`config.mk`:
```
export PLATFORM = asap7
export DESIGN_NAME = fifo_wr_arbiter
export DESIGN_NICKNAME = d
export VERILOG_FILES = /design/src/rtl/fifo_wr_arbiter.sv
export SDC_FILE = /design/constraint.sdc
export NUM_CORES = 1
export LEC_CHECK = 0
export BUFFER_PORTS_ARGS = -buffer_cell BUFx2_ASAP7_75t_R
export CAP_MARGIN = 40
export CORE_MARGIN = 0.75
export CORE_UTILIZATION = 35
export CORNER = BC
export DETAILED_ROUTE_END_ITERATION = 8
export GPL_TIMING_DRIVEN = 0
export HOLD_SLACK_MARGIN = 8.0
export PLACE_DENSITY_LB_ADDON = 0.15
export REMOVE_ABC_BUFFERS = 1
export SLEW_MARGIN = 10
export SYNTH_ARGS = -nofsm -noshare
export SYNTH_HDL_FRONTEND = slang
export SYNTH_SLANG_ARGS = --single-unit
```
`constraint.sdc`:
```
# times in ps, capacitances in fF
create_clock -name clk -period 200 [get_ports clk]
set_input_delay 40 -clock clk [delete_from_list [all_inputs] [get_ports clk]]
set_output_delay 40 -clock clk [all_outputs]
set_load 10 [all_outputs]
```
`src/rtl/fifo_wr_arbiter.sv`:
```
// Round-robin burst arbiter granting one of four requesters write access
// to a downstream FIFO, up to BURST_MAX beats per grant.
module fifo_wr_arbiter #(
   parameter int DATA_W    = 8,
   parameter int BURST_MAX = 4
) (
   input  logic                  clk,
   input  logic                  reset,
   input  logic [3:0]            req,
   input  logic [4*DATA_W-1:0]   din_bus,
   output logic [3:0]            ack,
   input  logic                  fifo_full,
   output logic                  fifo_wr,
   output logic [DATA_W-1:0]     fifo_din,
   output logic [1:0]            grant_id,
   output logic                  busy
);

   typedef enum logic {
      IDLE  = 1'b0,
      BURST = 1'b1
   } state_t;

   state_t     state_q, state_d;
   logic [1:0] grant_q, grant_d;
   logic [1:0] rr_q, rr_d;
   logic [2:0] cnt_q, cnt_d;

   logic       beat;
   logic       last_beat;
   logic [1:0] pick;
   logic [1:0] idx;
   logic       found;

   assign busy     = (state_q == BURST);
   assign grant_id = grant_q;
   assign beat     = busy && req[grant_q] && !fifo_full;
   assign fifo_wr  = beat;
   assign ack      = beat ? (4'b0001 << grant_q) : 4'b0000;
   assign fifo_din = busy ? din_bus[32'(grant_q)*DATA_W +: DATA_W]
                          : '0;

   // 4-bit compare so BURST_MAX = 8 is reachable from a 3-bit counter
   assign last_beat = (({1'b0, cnt_q} + 4'd1) == 4'(BURST_MAX));

   always_comb begin
      pick  = rr_q;
      idx   = '0;
      found = 1'b0;
      for (int i = 0; i < 4; i++) begin
         idx = rr_q + 2'(i);
         if (!found && req[idx]) begin
            pick  = idx;
            found = 1'b1;
         end
      end
   end

   always_comb begin
      state_d = state_q;
      grant_d = grant_q;
      rr_d    = rr_q;
      cnt_d   = cnt_q;
      unique case (state_q)
         IDLE: begin
            if (|req) begin
               state_d = BURST;
               grant_d = pick;
               cnt_d   = '0;
            end
         end
         BURST: begin
            if (!req[grant_q]) begin
               state_d = IDLE;
               rr_d    = grant_q + 2'd1;
            end else if (beat) begin
               cnt_d = cnt_q + 3'd1;
               if (last_beat) begin
                  state_d = IDLE;
                  rr_d    = grant_q + 2'd1;
               end
            end
         end
      endcase
   end

   always_ff @(posedge clk or posedge reset) begin
      if (reset) begin
         state_q <= IDLE;
         grant_q <= '0;
         rr_q    <= '0;
         cnt_q   <= '0;
      end else begin
         state_q <= state_d;
         grant_q <= grant_d;
         rr_q    <= rr_d;
         cnt_q   <= cnt_d;
      end
   end

endmodule

```
==> results.py, run 1 <==
metrics = {
    "outcome": {
        "status": "finished, violations left",
        "violations": "negative setup slack",
    },
    "logic_synthesis": {
        "ys.warnings.count": 1,
        "ys_ff_latch": 8,
        "syn_area_um2": 15.28,
        "seq_area_frac_synth_pct": 19.85,
        "ys.flop_type": "DFFASRHQNx1",
        "yosysTopAreaCellShare_pct": 19.85,
        "synth_cell_types": 27,
        "avgSynthCellArea_um2": 0.1091,
        "synthTopCellsByArea": "DFFASRHQNx1, AO21x1, AND2x2",
        "yosysTopAreaCell": "DFFASRHQNx1",
        "syn_inst": 140,
        "ys_async_sr_fraction_pct": 100.0,
    },
    "die": {
        "rows": 24,
        "core_area_um2": 42.69,
        "die_x_um": 8.107,
        "ios": 55,
        "die_area_um2": 65.72,
        "fp.dieH_um": 8.107,
        "initial_core_util_pct": 35.79,
    },
    "routing": {
        "post_drt_via_cell_ratio": 6.173,
        "vias": 1605,
        "dr.pass1.iters": 2,
        "ant_nets": 0,
        "detail_route.wirelength_um": 418,
        "wire_per_inst_um": 1.608,
        "first_iter_violations": 12,
        "drc": 0,
    },
    "pwr": {
        "p_leak_nw": 14.79,
        "finalPower_w": 0.001217,
        "vdd_drop_max_mv": 7.515,
        "powerDensity_mw_per_mm2": 52020,
    },
    "place": {
        "routabilityCongestion": 0.5046,
        "hpwl_um": 304.5,
        "dp_cells": 239,
        "io_buffers": 54,
    },
    "final_layout": {
        "nFillCells": 257,
        "drive_gt1_share_pct": 58.96,
        "syn2layout_area_growth_pct": 53.15,
        "insertedDiodeCount": 0,
        "nets": 253,
        "fin_cells": 260,
    },
    "setup_path": {
        "crit_path_start_kind": "register",
        "r2r-start": "rr_q[0]",
        "crit_family": "flip-flops",
        "cp-startpoint": "grant_id[1]",
        "reg2reg_slack_ps": 5,
        "crit_type": "register to output pin",
        "rr_worst_depth": 5,
        "crit_path_max_incr_delay_ps": 52,
        "cp.depth": 6,
        "cp.arrival_ps": 203,
        "worstSetupEndpointType": "output pin",
        "required_ps": 160,
        "cp_slowest_cell": "DFFASRHQNx1",
        "endpoint": "ack[3]",
        "rr_endpoint": "grant_id[0]",
        "critPathMostFrequentCell": "BUFx6f",
        "cp_max_fo": 10,
        "worstPathCellList": "BUFx6f, NAND2x1, OA211x2, NOR3x2, AND3x1, BUFx6f",
        "crit_buf_inv": 2,
    },
    "clock_network": {
        "cts_root_buf": "BUFx2",
        "htree_levels": 1,
        "numCtsBuffers": 3,
        "clockBufferDepth": 2,
        "insertion_delay_ps": 28,
        "cts_tree": "done",
        "cts.clk_slew.worst_paths_ps": 12,
        "postCtsHoldBufs": 0,
        "cts_sinks": 8,
    },
    "global_routing": {
        "grt_pass1_vias": 1591,
        "grt_pass1_wl_um": 687,
        "overflow": 0,
        "grt_max_degree": 14,
        "grt_usage_pct": 8.224,
    },
    "sta": {
        "min_period_over_period_pct": 121.3,
        "setup_viol": 13,
        "clock_skew_ps": 1.708,
        "relSlewSlack_pct": 80.61,
        "drv_slew": 0,
        "timing.hold.ws_ps": 22.06,
        "rsz0062_at_grt": "true",
        "hold_viol_final": 0,
        "tightest_slew_ps": 62.05,
        "fmax_mhz": 4120,
        "min_period_ps": 242.7,
        "fin_ws_ps": -42.70,
    },
    "run": {
        "maxCapViolations": 0,
    },
    "min_path": {
        "hold_path.class": "primary input to async pin",
    },
}
[layer usage]
| layer | vias up | wire length (um) | track usage [%] |
|---|---|---|---|
| M7 | - | 0 | 0 |
| M6 | 0 | 0 | 0 |
| M5 | 0 | 34 | 5.072 |
| M4 | 39 | 36 | 1.688 |
| M3 | 123 | 208 | 17.15 |
| M2 | 816 | 138 | 16.09 |
| M1 | 627 | - | - |
[registers in the layout, indices dropped and copies added (netlist names)]
signal,flops
cnt_q,3
grant_id,2
rr_q,2
busy,1
[cell usage after synthesis (2+ instances only)]
master / n
AND2x2: 18
AND3x1: 6
AO21x1: 21
AO221x1: 2
AO32x1: 2
BUFx2: 7
BUFx6f: 2
DFFASRHQNx1: 8
INVx1: 13
NAND2x1: 8
NOR2x1: 5
OA211x2: 10
OA21x2: 7
OAI22x1: 2
OR2x2: 9
OR3x1: 6
OR4x1: 4
[kinds of logic after synthesis]
kind of cell,after synthesis,share of synthesized area [%]
and+or+nand+nor,60,36.83
other,1,0.2863
DFF,8,19.85
AOI/OAI and AO/OA,47,32.25
buffers and inverters,23,9.733
xor gates and xnor gates,1,1.050
[what timing repair did]
item | in CTS | in global routing
pin swaps | 5 | 4
cloned | 3 | 0
resized for setup | 52 | 8
setup buffers | 13 | 3
setup endpoints to repair | 23 | 14
[stage by stage]
step                      instance area, um2  worst slack (ps)  setup TNS, ps  util [%]
after detailed placement               20.00            -99.60          -1432     46.86
after CTS                              22.96            -41.71         -468.0     53.79
final                                  23.40            -42.70         -489.8     54.82
after global placement                 20.00            -98.02          -1392     46.86
after floorplan                        14.67            -97.67          -1458         -
after global routing                   23.40            -50.76         -581.1     54.82
[placed cells by master, fill, tap and decap left out, types with 2 or more instances in the layout]
cell type / instances
BUFx2: 44
AO21x1: 21
BUFx6f: 18
AND2x2: 14
INVx1: 11
OA211x2: 10
BUFx3: 10
OR2x2: 9
NAND2x1: 8
DFFASRHQNx1: 8
TIEHIx1: 8
OA21x2: 7
OR3x1: 6
AND3x1: 6
AND2x4: 5
NOR2x1: 5
OR4x1: 4
AO221x1: 2
AO32x1: 2
OAI22x1: 2
[area by class of cell]
| cell class | instances | area, um2 | area share (%) |
|---|---|---|---|
| multi-input cells | 108 | 10.95 | 46.79 |
| repair inverters | 2 | 0.1895 | 0.8100 |
| clock buffers | 3 | 0.2187 | 0.9346 |
| well taps | 48 | 1.400 | 5.981 |
| repair buffers | 70 | 6.605 | 28.22 |
| flip-flops and latches | 8 | 3.033 | 12.96 |
| inverters | 13 | 0.6561 | 2.804 |
| tie cells | 8 | 0.3499 | 1.495 |
[power breakdown]
group,total (W),switching (W),internal (W)
Sequential,0.000148,0.0000456,0.000102
Clock,0.0000402,0.0000201,0.0000201
Combinational,0.00103,0.000529,0.000501
Total,0.00122,0.000594,0.000623
[worst min path at each step]
| stage | end |
|---|---|
| 2_1_floorplan | busy |
| 3_3_place_gp | cnt_q[1] |
| 3_5_place_dp | cnt_q[1] |
| 4_1_cts | cnt_q[1] |
| 5_1_grt | cnt_q[1] |
| 6_report | cnt_q[1] |
[worst register-to-register path, stage by stage (launching register included)]
cell,delay (ps)
DFFASRHQNx1,64
AND2x2,31
AO221x1,24
NAND2x1,9
AND5x1,29
AO221x2,24
(Power assumes the default switching activity.)
==> run 2: changes to the inputs <==
- ABC_AREA: default -> 1
- CTS_CLUSTER_DIAMETER: default -> 20
- MAX_ROUTING_LAYER: default -> M5
==> results.py, run 2 <==
metrics = {
    "logic_synthesis": {
        "yosysTopAreaCell": "DFFASRHQNx1",
        "yosysTopAreaCellShare_pct": 18.17,
        "syn_area_um2": 16.69,
        "ys.warnings.count": 1,
        "ys_async_sr_fraction_pct": 100.0,
        "ys.flop_type": "DFFASRHQNx1",
        "ys_ff_latch": 8,
        "syn_inst": 145,
        "synth_cell_types": 27,
        "synth_commonest_cells": "NOR2x1, AO22x1, INVx1, NAND2x1, OAI21x1",
        "synthTopCellsByArea": "DFFASRHQNx1, AO22x1, NOR2x1",
        "seq_area_frac_synth_pct": 18.17,
        "avgSynthCellArea_um2": 0.1151,
        "synth_most_common_cell": "NOR2x1",
    },
    "routing": {
        "drc": 0,
        "ant_nets": 0,
        "wire_per_inst_um": 1.487,
        "post_drt_via_cell_ratio": 5.681,
        "detail_route.wirelength_um": 406,
        "wl_m2_um": 126,
        "dr.pass1.iters": 2,
        "wl_m4_um": 31,
        "m3WireLength_um": 211,
        "vias": 1551,
        "first_iter_violations": 1,
    },
    "pwr": {
        "clockPowerShare_pct": 2.9,
        "powerDensity_mw_per_mm2": 53290,
        "p_leak_nw": 15.76,
        "combPwrFrac_pct": 87.7,
        "vdd_drop_max_mv": 7.380,
        "p_sw_w": 0.0007480,
        "p_int_w": 0.0006366,
        "switching_share_pct": 54.02,
        "power.sequential.fraction_pct": 9.5,
        "finalPower_w": 0.001385,
    },
    "sta": {
        "drv_slew": 0,
        "relSlewSlack_pct": 78.99,
        "tightest_slew_ps": 67.23,
        "fin_ws_ps": -23.97,
        "hold_viol_final": 0,
        "min_period_over_period_pct": 112.0,
        "fmax_mhz": 4465,
        "setup_viol": 18,
        "clock_skew_ps": 1.201,
        "min_period_ps": 224.0,
        "rsz0062_at_grt": "true",
    },
    "setup_path": {
        "worstSetupEndpointType": "output pin",
        "crit_type": "register to output pin",
        "rr_endpoint": "cnt_q[1]",
        "r2r-start": "grant_id[0]",
        "required_ps": 160,
        "rr_worst_depth": 10,
        "reg2reg_slack_ps": -5,
        "cp.arrival_ps": 184,
        "crit_path_start_kind": "register",
        "cp_max_fo": 6,
    },
    "die": {
        "ios": 55,
        "die_x_um": 8.406,
        "initial_core_util_pct": 36.06,
        "core_area_um2": 46.29,
        "fp.dieH_um": 8.406,
        "die_area_um2": 70.66,
        "rows": 25,
    },
    "place": {
        "routabilityCongestion": 0.5811,
        "dp_slack_ps": -69.69,
        "hpwl_um": 320.7,
        "io_buffers": 54,
        "dpl_cell_area_um2": 21.62,
    },
    "clock_network": {
        "clockBufferDepth": 2,
        "numCtsBuffers": 3,
        "cts_root_buf": "BUFx2",
        "cts_sinks": 8,
        "htree_levels": 1,
        "insertion_delay_ps": 27,
        "cts_tree": "done",
        "cts.clk_slew.worst_paths_ps": 11,
    },
    "final_layout": {
        "insertedDiodeCount": 0,
        "final_common_cell": "BUFx2",
        "syn2layout_area_growth_pct": 55.63,
        "nets": 264,
        "finalInstanceArea_um2": 25.98,
        "drive_gt1_share_pct": 52.02,
        "final_cell_mix": "BUFx2, NOR2x1, AO22x1",
        "largest_reg_flops": 3,
        "regMostFlops": "cnt_q",
    },
    "global_routing": {
        "grt_usage_pct": 9.467,
        "grt_pass1_wl_um": 653,
        "overflow": 0,
        "grt_pass1_vias": 1610,
        "grt_max_degree": 14,
    },
    "outcome": {
        "status": "finished, violations left",
        "violations": "negative setup slack",
    },
    "min_path": {
        "hold_path.class": "primary input to async pin",
    },
    "run": {
        "maxCapViolations": 0,
    },
}
[run 2: changes by cell type after synthesis, moves of 7 or more]
| cell | change |
|---|---|
| AO22x1 | +18 |
| NOR2x1 | +17 |
| AND2x2 | -12 |
| OAI21x1 | +11 |
| NAND2x1 | +7 |
| OA211x2 | -10 |
| OR2x2 | -8 |
| AO21x1 | -16 |
[run 2: critical path, stage by stage (launching register included)]
cell and delay [ps]:
DFFASRHQNx1 42, BUFx6f 19, AND2x4 15, AO22x2 21, NOR2x2 10, NOR2x2 14, AND2x4 18, BUFx12f 14
[run 2: worst max path at each step]
stage | start | endpoint | slack, ps | cells after the start
floorplan | grant_id[0] | ack[0] | -63 | 6
global placement | rr_q[0] | grant_id[0] | -70 | 8
detailed placement | rr_q[0] | grant_id[0] | -70 | 8
CTS | grant_id[1] | ack[1] | -24 | 7
global route | grant_id[0] | ack[2] | -31 | 7
finish | grant_id[0] | ack[2] | -24 | 7
[run 2: final cells by class]
class	count	area, um2
repair buffers	74	7.173
fillers	260	20.31
multi-input cells	111	12.79
inverters	19	0.9623
flip-flops and latches	8	3.033
clock buffers	3	0.2187
tie cells	8	0.3499
well taps	50	1.458
[run 2: routing by layer]
| layer | up-vias | part of all wire [%] | track usage (%) |
|---|---|---|---|
| M7 | - | 0 | - |
| M6 | 0 | 0 | - |
| M5 | 0 | 9.1 | 3.095 |
| M4 | 34 | 7.6 | 1.624 |
| M3 | 84 | 52 | 17.73 |
| M2 | 796 | 31 | 12.37 |
| M1 | 637 | - | - |
[run 2: timing repair]
item | 4_1_cts | 5_1_grt
setup buffers | 17 | 3
endpoints found under the setup margin | 20 | 18
pin swaps | 16 | 3
cloned | 1 | 0
endpoints found under the hold margin | 0 | 0
hold buffers | 0 | 0
gates resized for setup | 54 | 5
[run 2: cells by family (layout without fill, tap and decap cells)]
| group | Yosys count | after routing | share of synthesized area, % |
|---|---|---|---|
| and+or+nand+nor | 58 | 58 | 34.15 |
| other | 1 | 8 | 0.2620 |
| AOI/OAI and AO/OA | 51 | 51 | 35.37 |
| xor gates and xnor gates | 2 | 2 | 2.009 |
| DFF | 8 | 8 | 18.17 |
| buffers and inverters | 25 | 96 | 10.04 |
[run 2: through the flow]
step	utilization [%]	TNS, ps	std cells	hold WS [ps]
floorplan	-	-680.9	146	37.27
global placement	46.71	-490.8	250	44.89
detailed placement	46.71	-514.4	250	46.21
CTS	54.90	-295.0	270	21.82
global route	56.13	-429.9	273	20.59
finish	56.13	-304.9	273	21.13
[run 2: power by group through the flow]
stage / Combinational (W) / Sequential, W / Clock [W]
floorplan: 0.000779 / 0.000182 / 0
global placement: 0.000900 / 0.000189 / 0
detailed placement: 0.000907 / 0.000192 / 0
CTS: 0.00118 / 0.000131 / 0.0000400
global route: 0.00126 / 0.000134 / 0.0000432
finish: 0.00121 / 0.000131 / 0.0000396
==> run 3: changes to the inputs <==
- PLACE_DENSITY: default -> 0.69
- PLACE_DENSITY_LB_ADDON: 0.15 -> default
==> results.py, run 3 (same netlist as run 2, synthesis figures left out) <==
metrics = {
    "pwr": {
        "p_leak_nw": 15.46,
        "power.sequential.fraction_pct": 9.4,
        "vdd_drop_max_mv": 8.276,
        "finalPower_w": 0.001429,
        "clockPowerShare_pct": 2.9,
        "combPwrFrac_pct": 87.7,
        "p_sw_w": 0.0007512,
        "switching_share_pct": 52.57,
        "powerDensity_mw_per_mm2": 54960,
        "p_int_w": 0.0006776,
    },
    "routing": {
        "drc": 0,
        "vias": 1576,
        "dr.pass1.iters": 4,
        "first_iter_violations": 9,
        "ant_nets": 0,
        "wire_per_inst_um": 1.495,
        "post_drt_via_cell_ratio": 5.649,
        "detail_route.wirelength_um": 417,
    },
    "global_routing": {
        "grt_pass1_vias": 1537,
        "grt_max_degree": 14,
        "overflow": 0,
        "grt_pass1_wl_um": 647,
        "grt_usage_pct": 9.434,
    },
    "final_layout": {
        "largest_reg_flops": 3,
        "syn2layout_area_growth_pct": 55.72,
        "drive_gt1_share_pct": 51.97,
        "regMostFlops": "cnt_q",
        "final_common_cell": "BUFx2",
        "nFillCells": 271,
        "nets": 270,
        "ff_latch_area_um2": 3.033,
        "multiInputGateArea_um2": 12.38,
        "final_cell_mix": "BUFx2, BUFx3, NOR2x1",
        "insertedDiodeCount": 0,
    },
    "setup_path": {
        "crit_path_start_kind": "register",
        "cp-startpoint": "grant_id[1]",
        "r2r-start": "grant_id[1]",
        "worstSetupEndpointType": "output pin",
        "critPathMostFrequentCell": "NOR2x2",
        "crit_type": "register to output pin",
        "crit_path_max_incr_delay_ps": 43,
        "worstPathCellList": "BUFx3, BUFx3, NOR2x2, AO22x2, NOR2x2, NOR2x2, AND2x2, BUFx6f",
        "cp_max_fo": 6,
        "cp.arrival_ps": 192,
        "cp_slowest_cell": "DFFASRHQNx1",
        "required_ps": 160,
    },
    "sta": {
        "hold_viol_final": 0,
        "min_period_over_period_pct": 116.0,
        "min_period_ps": 232.0,
        "tightest_slew_ps": 65.59,
        "drv_slew": 0,
        "relSlewSlack_pct": 79.50,
        "setup_viol": 16,
        "rsz0062_at_grt": "true",
        "clock_skew_ps": 2.398,
        "fin_ws_ps": -32.02,
        "fmax_mhz": 4310,
    },
    "place": {
        "dp_slack_ps": -66.63,
        "routabilityCongestion": 0.5760,
        "io_buffers": 54,
        "hpwl_um": 291.9,
    },
    "die": {
        "ios": 55,
        "die_area_um2": 70.66,
        "core_area_um2": 46.29,
        "initial_core_util_pct": 36.06,
        "fp.dieH_um": 8.406,
        "die_x_um": 8.406,
        "rows": 25,
    },
    "outcome": {
        "violations": "negative setup slack",
        "status": "finished, violations left",
    },
    "clock_network": {
        "cts_root_buf": "BUFx2",
        "numCtsBuffers": 3,
        "cts.clk_slew.worst_paths_ps": 13,
        "htree_levels": 1,
        "cts_sinks": 8,
        "cts_tree": "done",
        "insertion_delay_ps": 28,
        "postCtsHoldBufs": 0,
        "clockBufferDepth": 2,
    },
    "run": {
        "maxCapViolations": 0,
    },
    "min_path": {
        "hold_path.class": "primary input to async pin",
    },
}
[run 3: cell count changes in the layout (fill, tap and decap cells not counted), sizes merged]
cell,previous run,this run
BUF,77,83
[run 3: path summary, 6_finish.rpt]
check	to	slack, ps	cells after the start
worst max-delay path	ack[1]	-32	8
worst min-delay path	rr_q[1]	21	2
worst max register to register	cnt_q[2]	-9	11
worst min register to register	cnt_q[0]	45	1
max in group asynchronous	cnt_q[2]	168	2
min in group clk	cnt_q[0]	45	1
[run 3: power groups by stage]
stage               Clock [W]  Sequential, W  Combinational, W
CTS                 0.0000411       0.000137           0.00117
finish              0.0000419       0.000134           0.00125
global route        0.0000442       0.000137           0.00130
floorplan                   0       0.000182          0.000779
global placement            0       0.000190          0.000901
detailed placement          0       0.000190          0.000906
[run 3: metrics by stage]
stage | setup TNS [ps] | hold slack, ps | util [%] | std cells | area [um2]
floorplan | -680.9 | 37.27 | - | 146 | 16.23
global placement | -518.6 | 44.97 | 46.71 | 250 | 21.62
detailed placement | -530.5 | 45.03 | 46.71 | 250 | 21.62
CTS | -401.6 | 21.51 | 53.61 | 270 | 24.82
global route | -493.1 | 21.44 | 56.16 | 279 | 26.00
finish | -395.7 | 20.76 | 56.16 | 279 | 26.00
[run 3: cell type report]
class	instances	area share, %
clock buffers	3	0.8413
tie cells	8	1.346
flip-flops and latches	8	11.67
repair buffers	80	29.33
multi-input cells	111	47.62
well taps	50	5.609
inverters	19	3.589
[run 3: metal layers]
metal  routed length, um  up-vias  track usage, %  part of all wire [%]
M7                     0        -               -                     0
M6                     0        0               -                     0
M5                    31        0           2.906                   7.4
M4                    32       36           2.345                   7.7
M3                   208       80           15.55                    50
M2                   145      812           14.30                    35
M1                     -      648               -                     -
[run 3: critical path: cells and delay by family, from the launching register on]
kind	cells	cell delay, ps
AND/OR/NAND/NOR	4	48
buffers and inverters	3	48
flip-flops	1	43
AO/OA/AOI/OAI	1	22
[run 3: what timing repair did]
item,CTS,global route
setup buffers,17,8
cloned,0,1
gates resized for setup,45,12
pin swaps,8,6
setup endpoints to repair,20,19
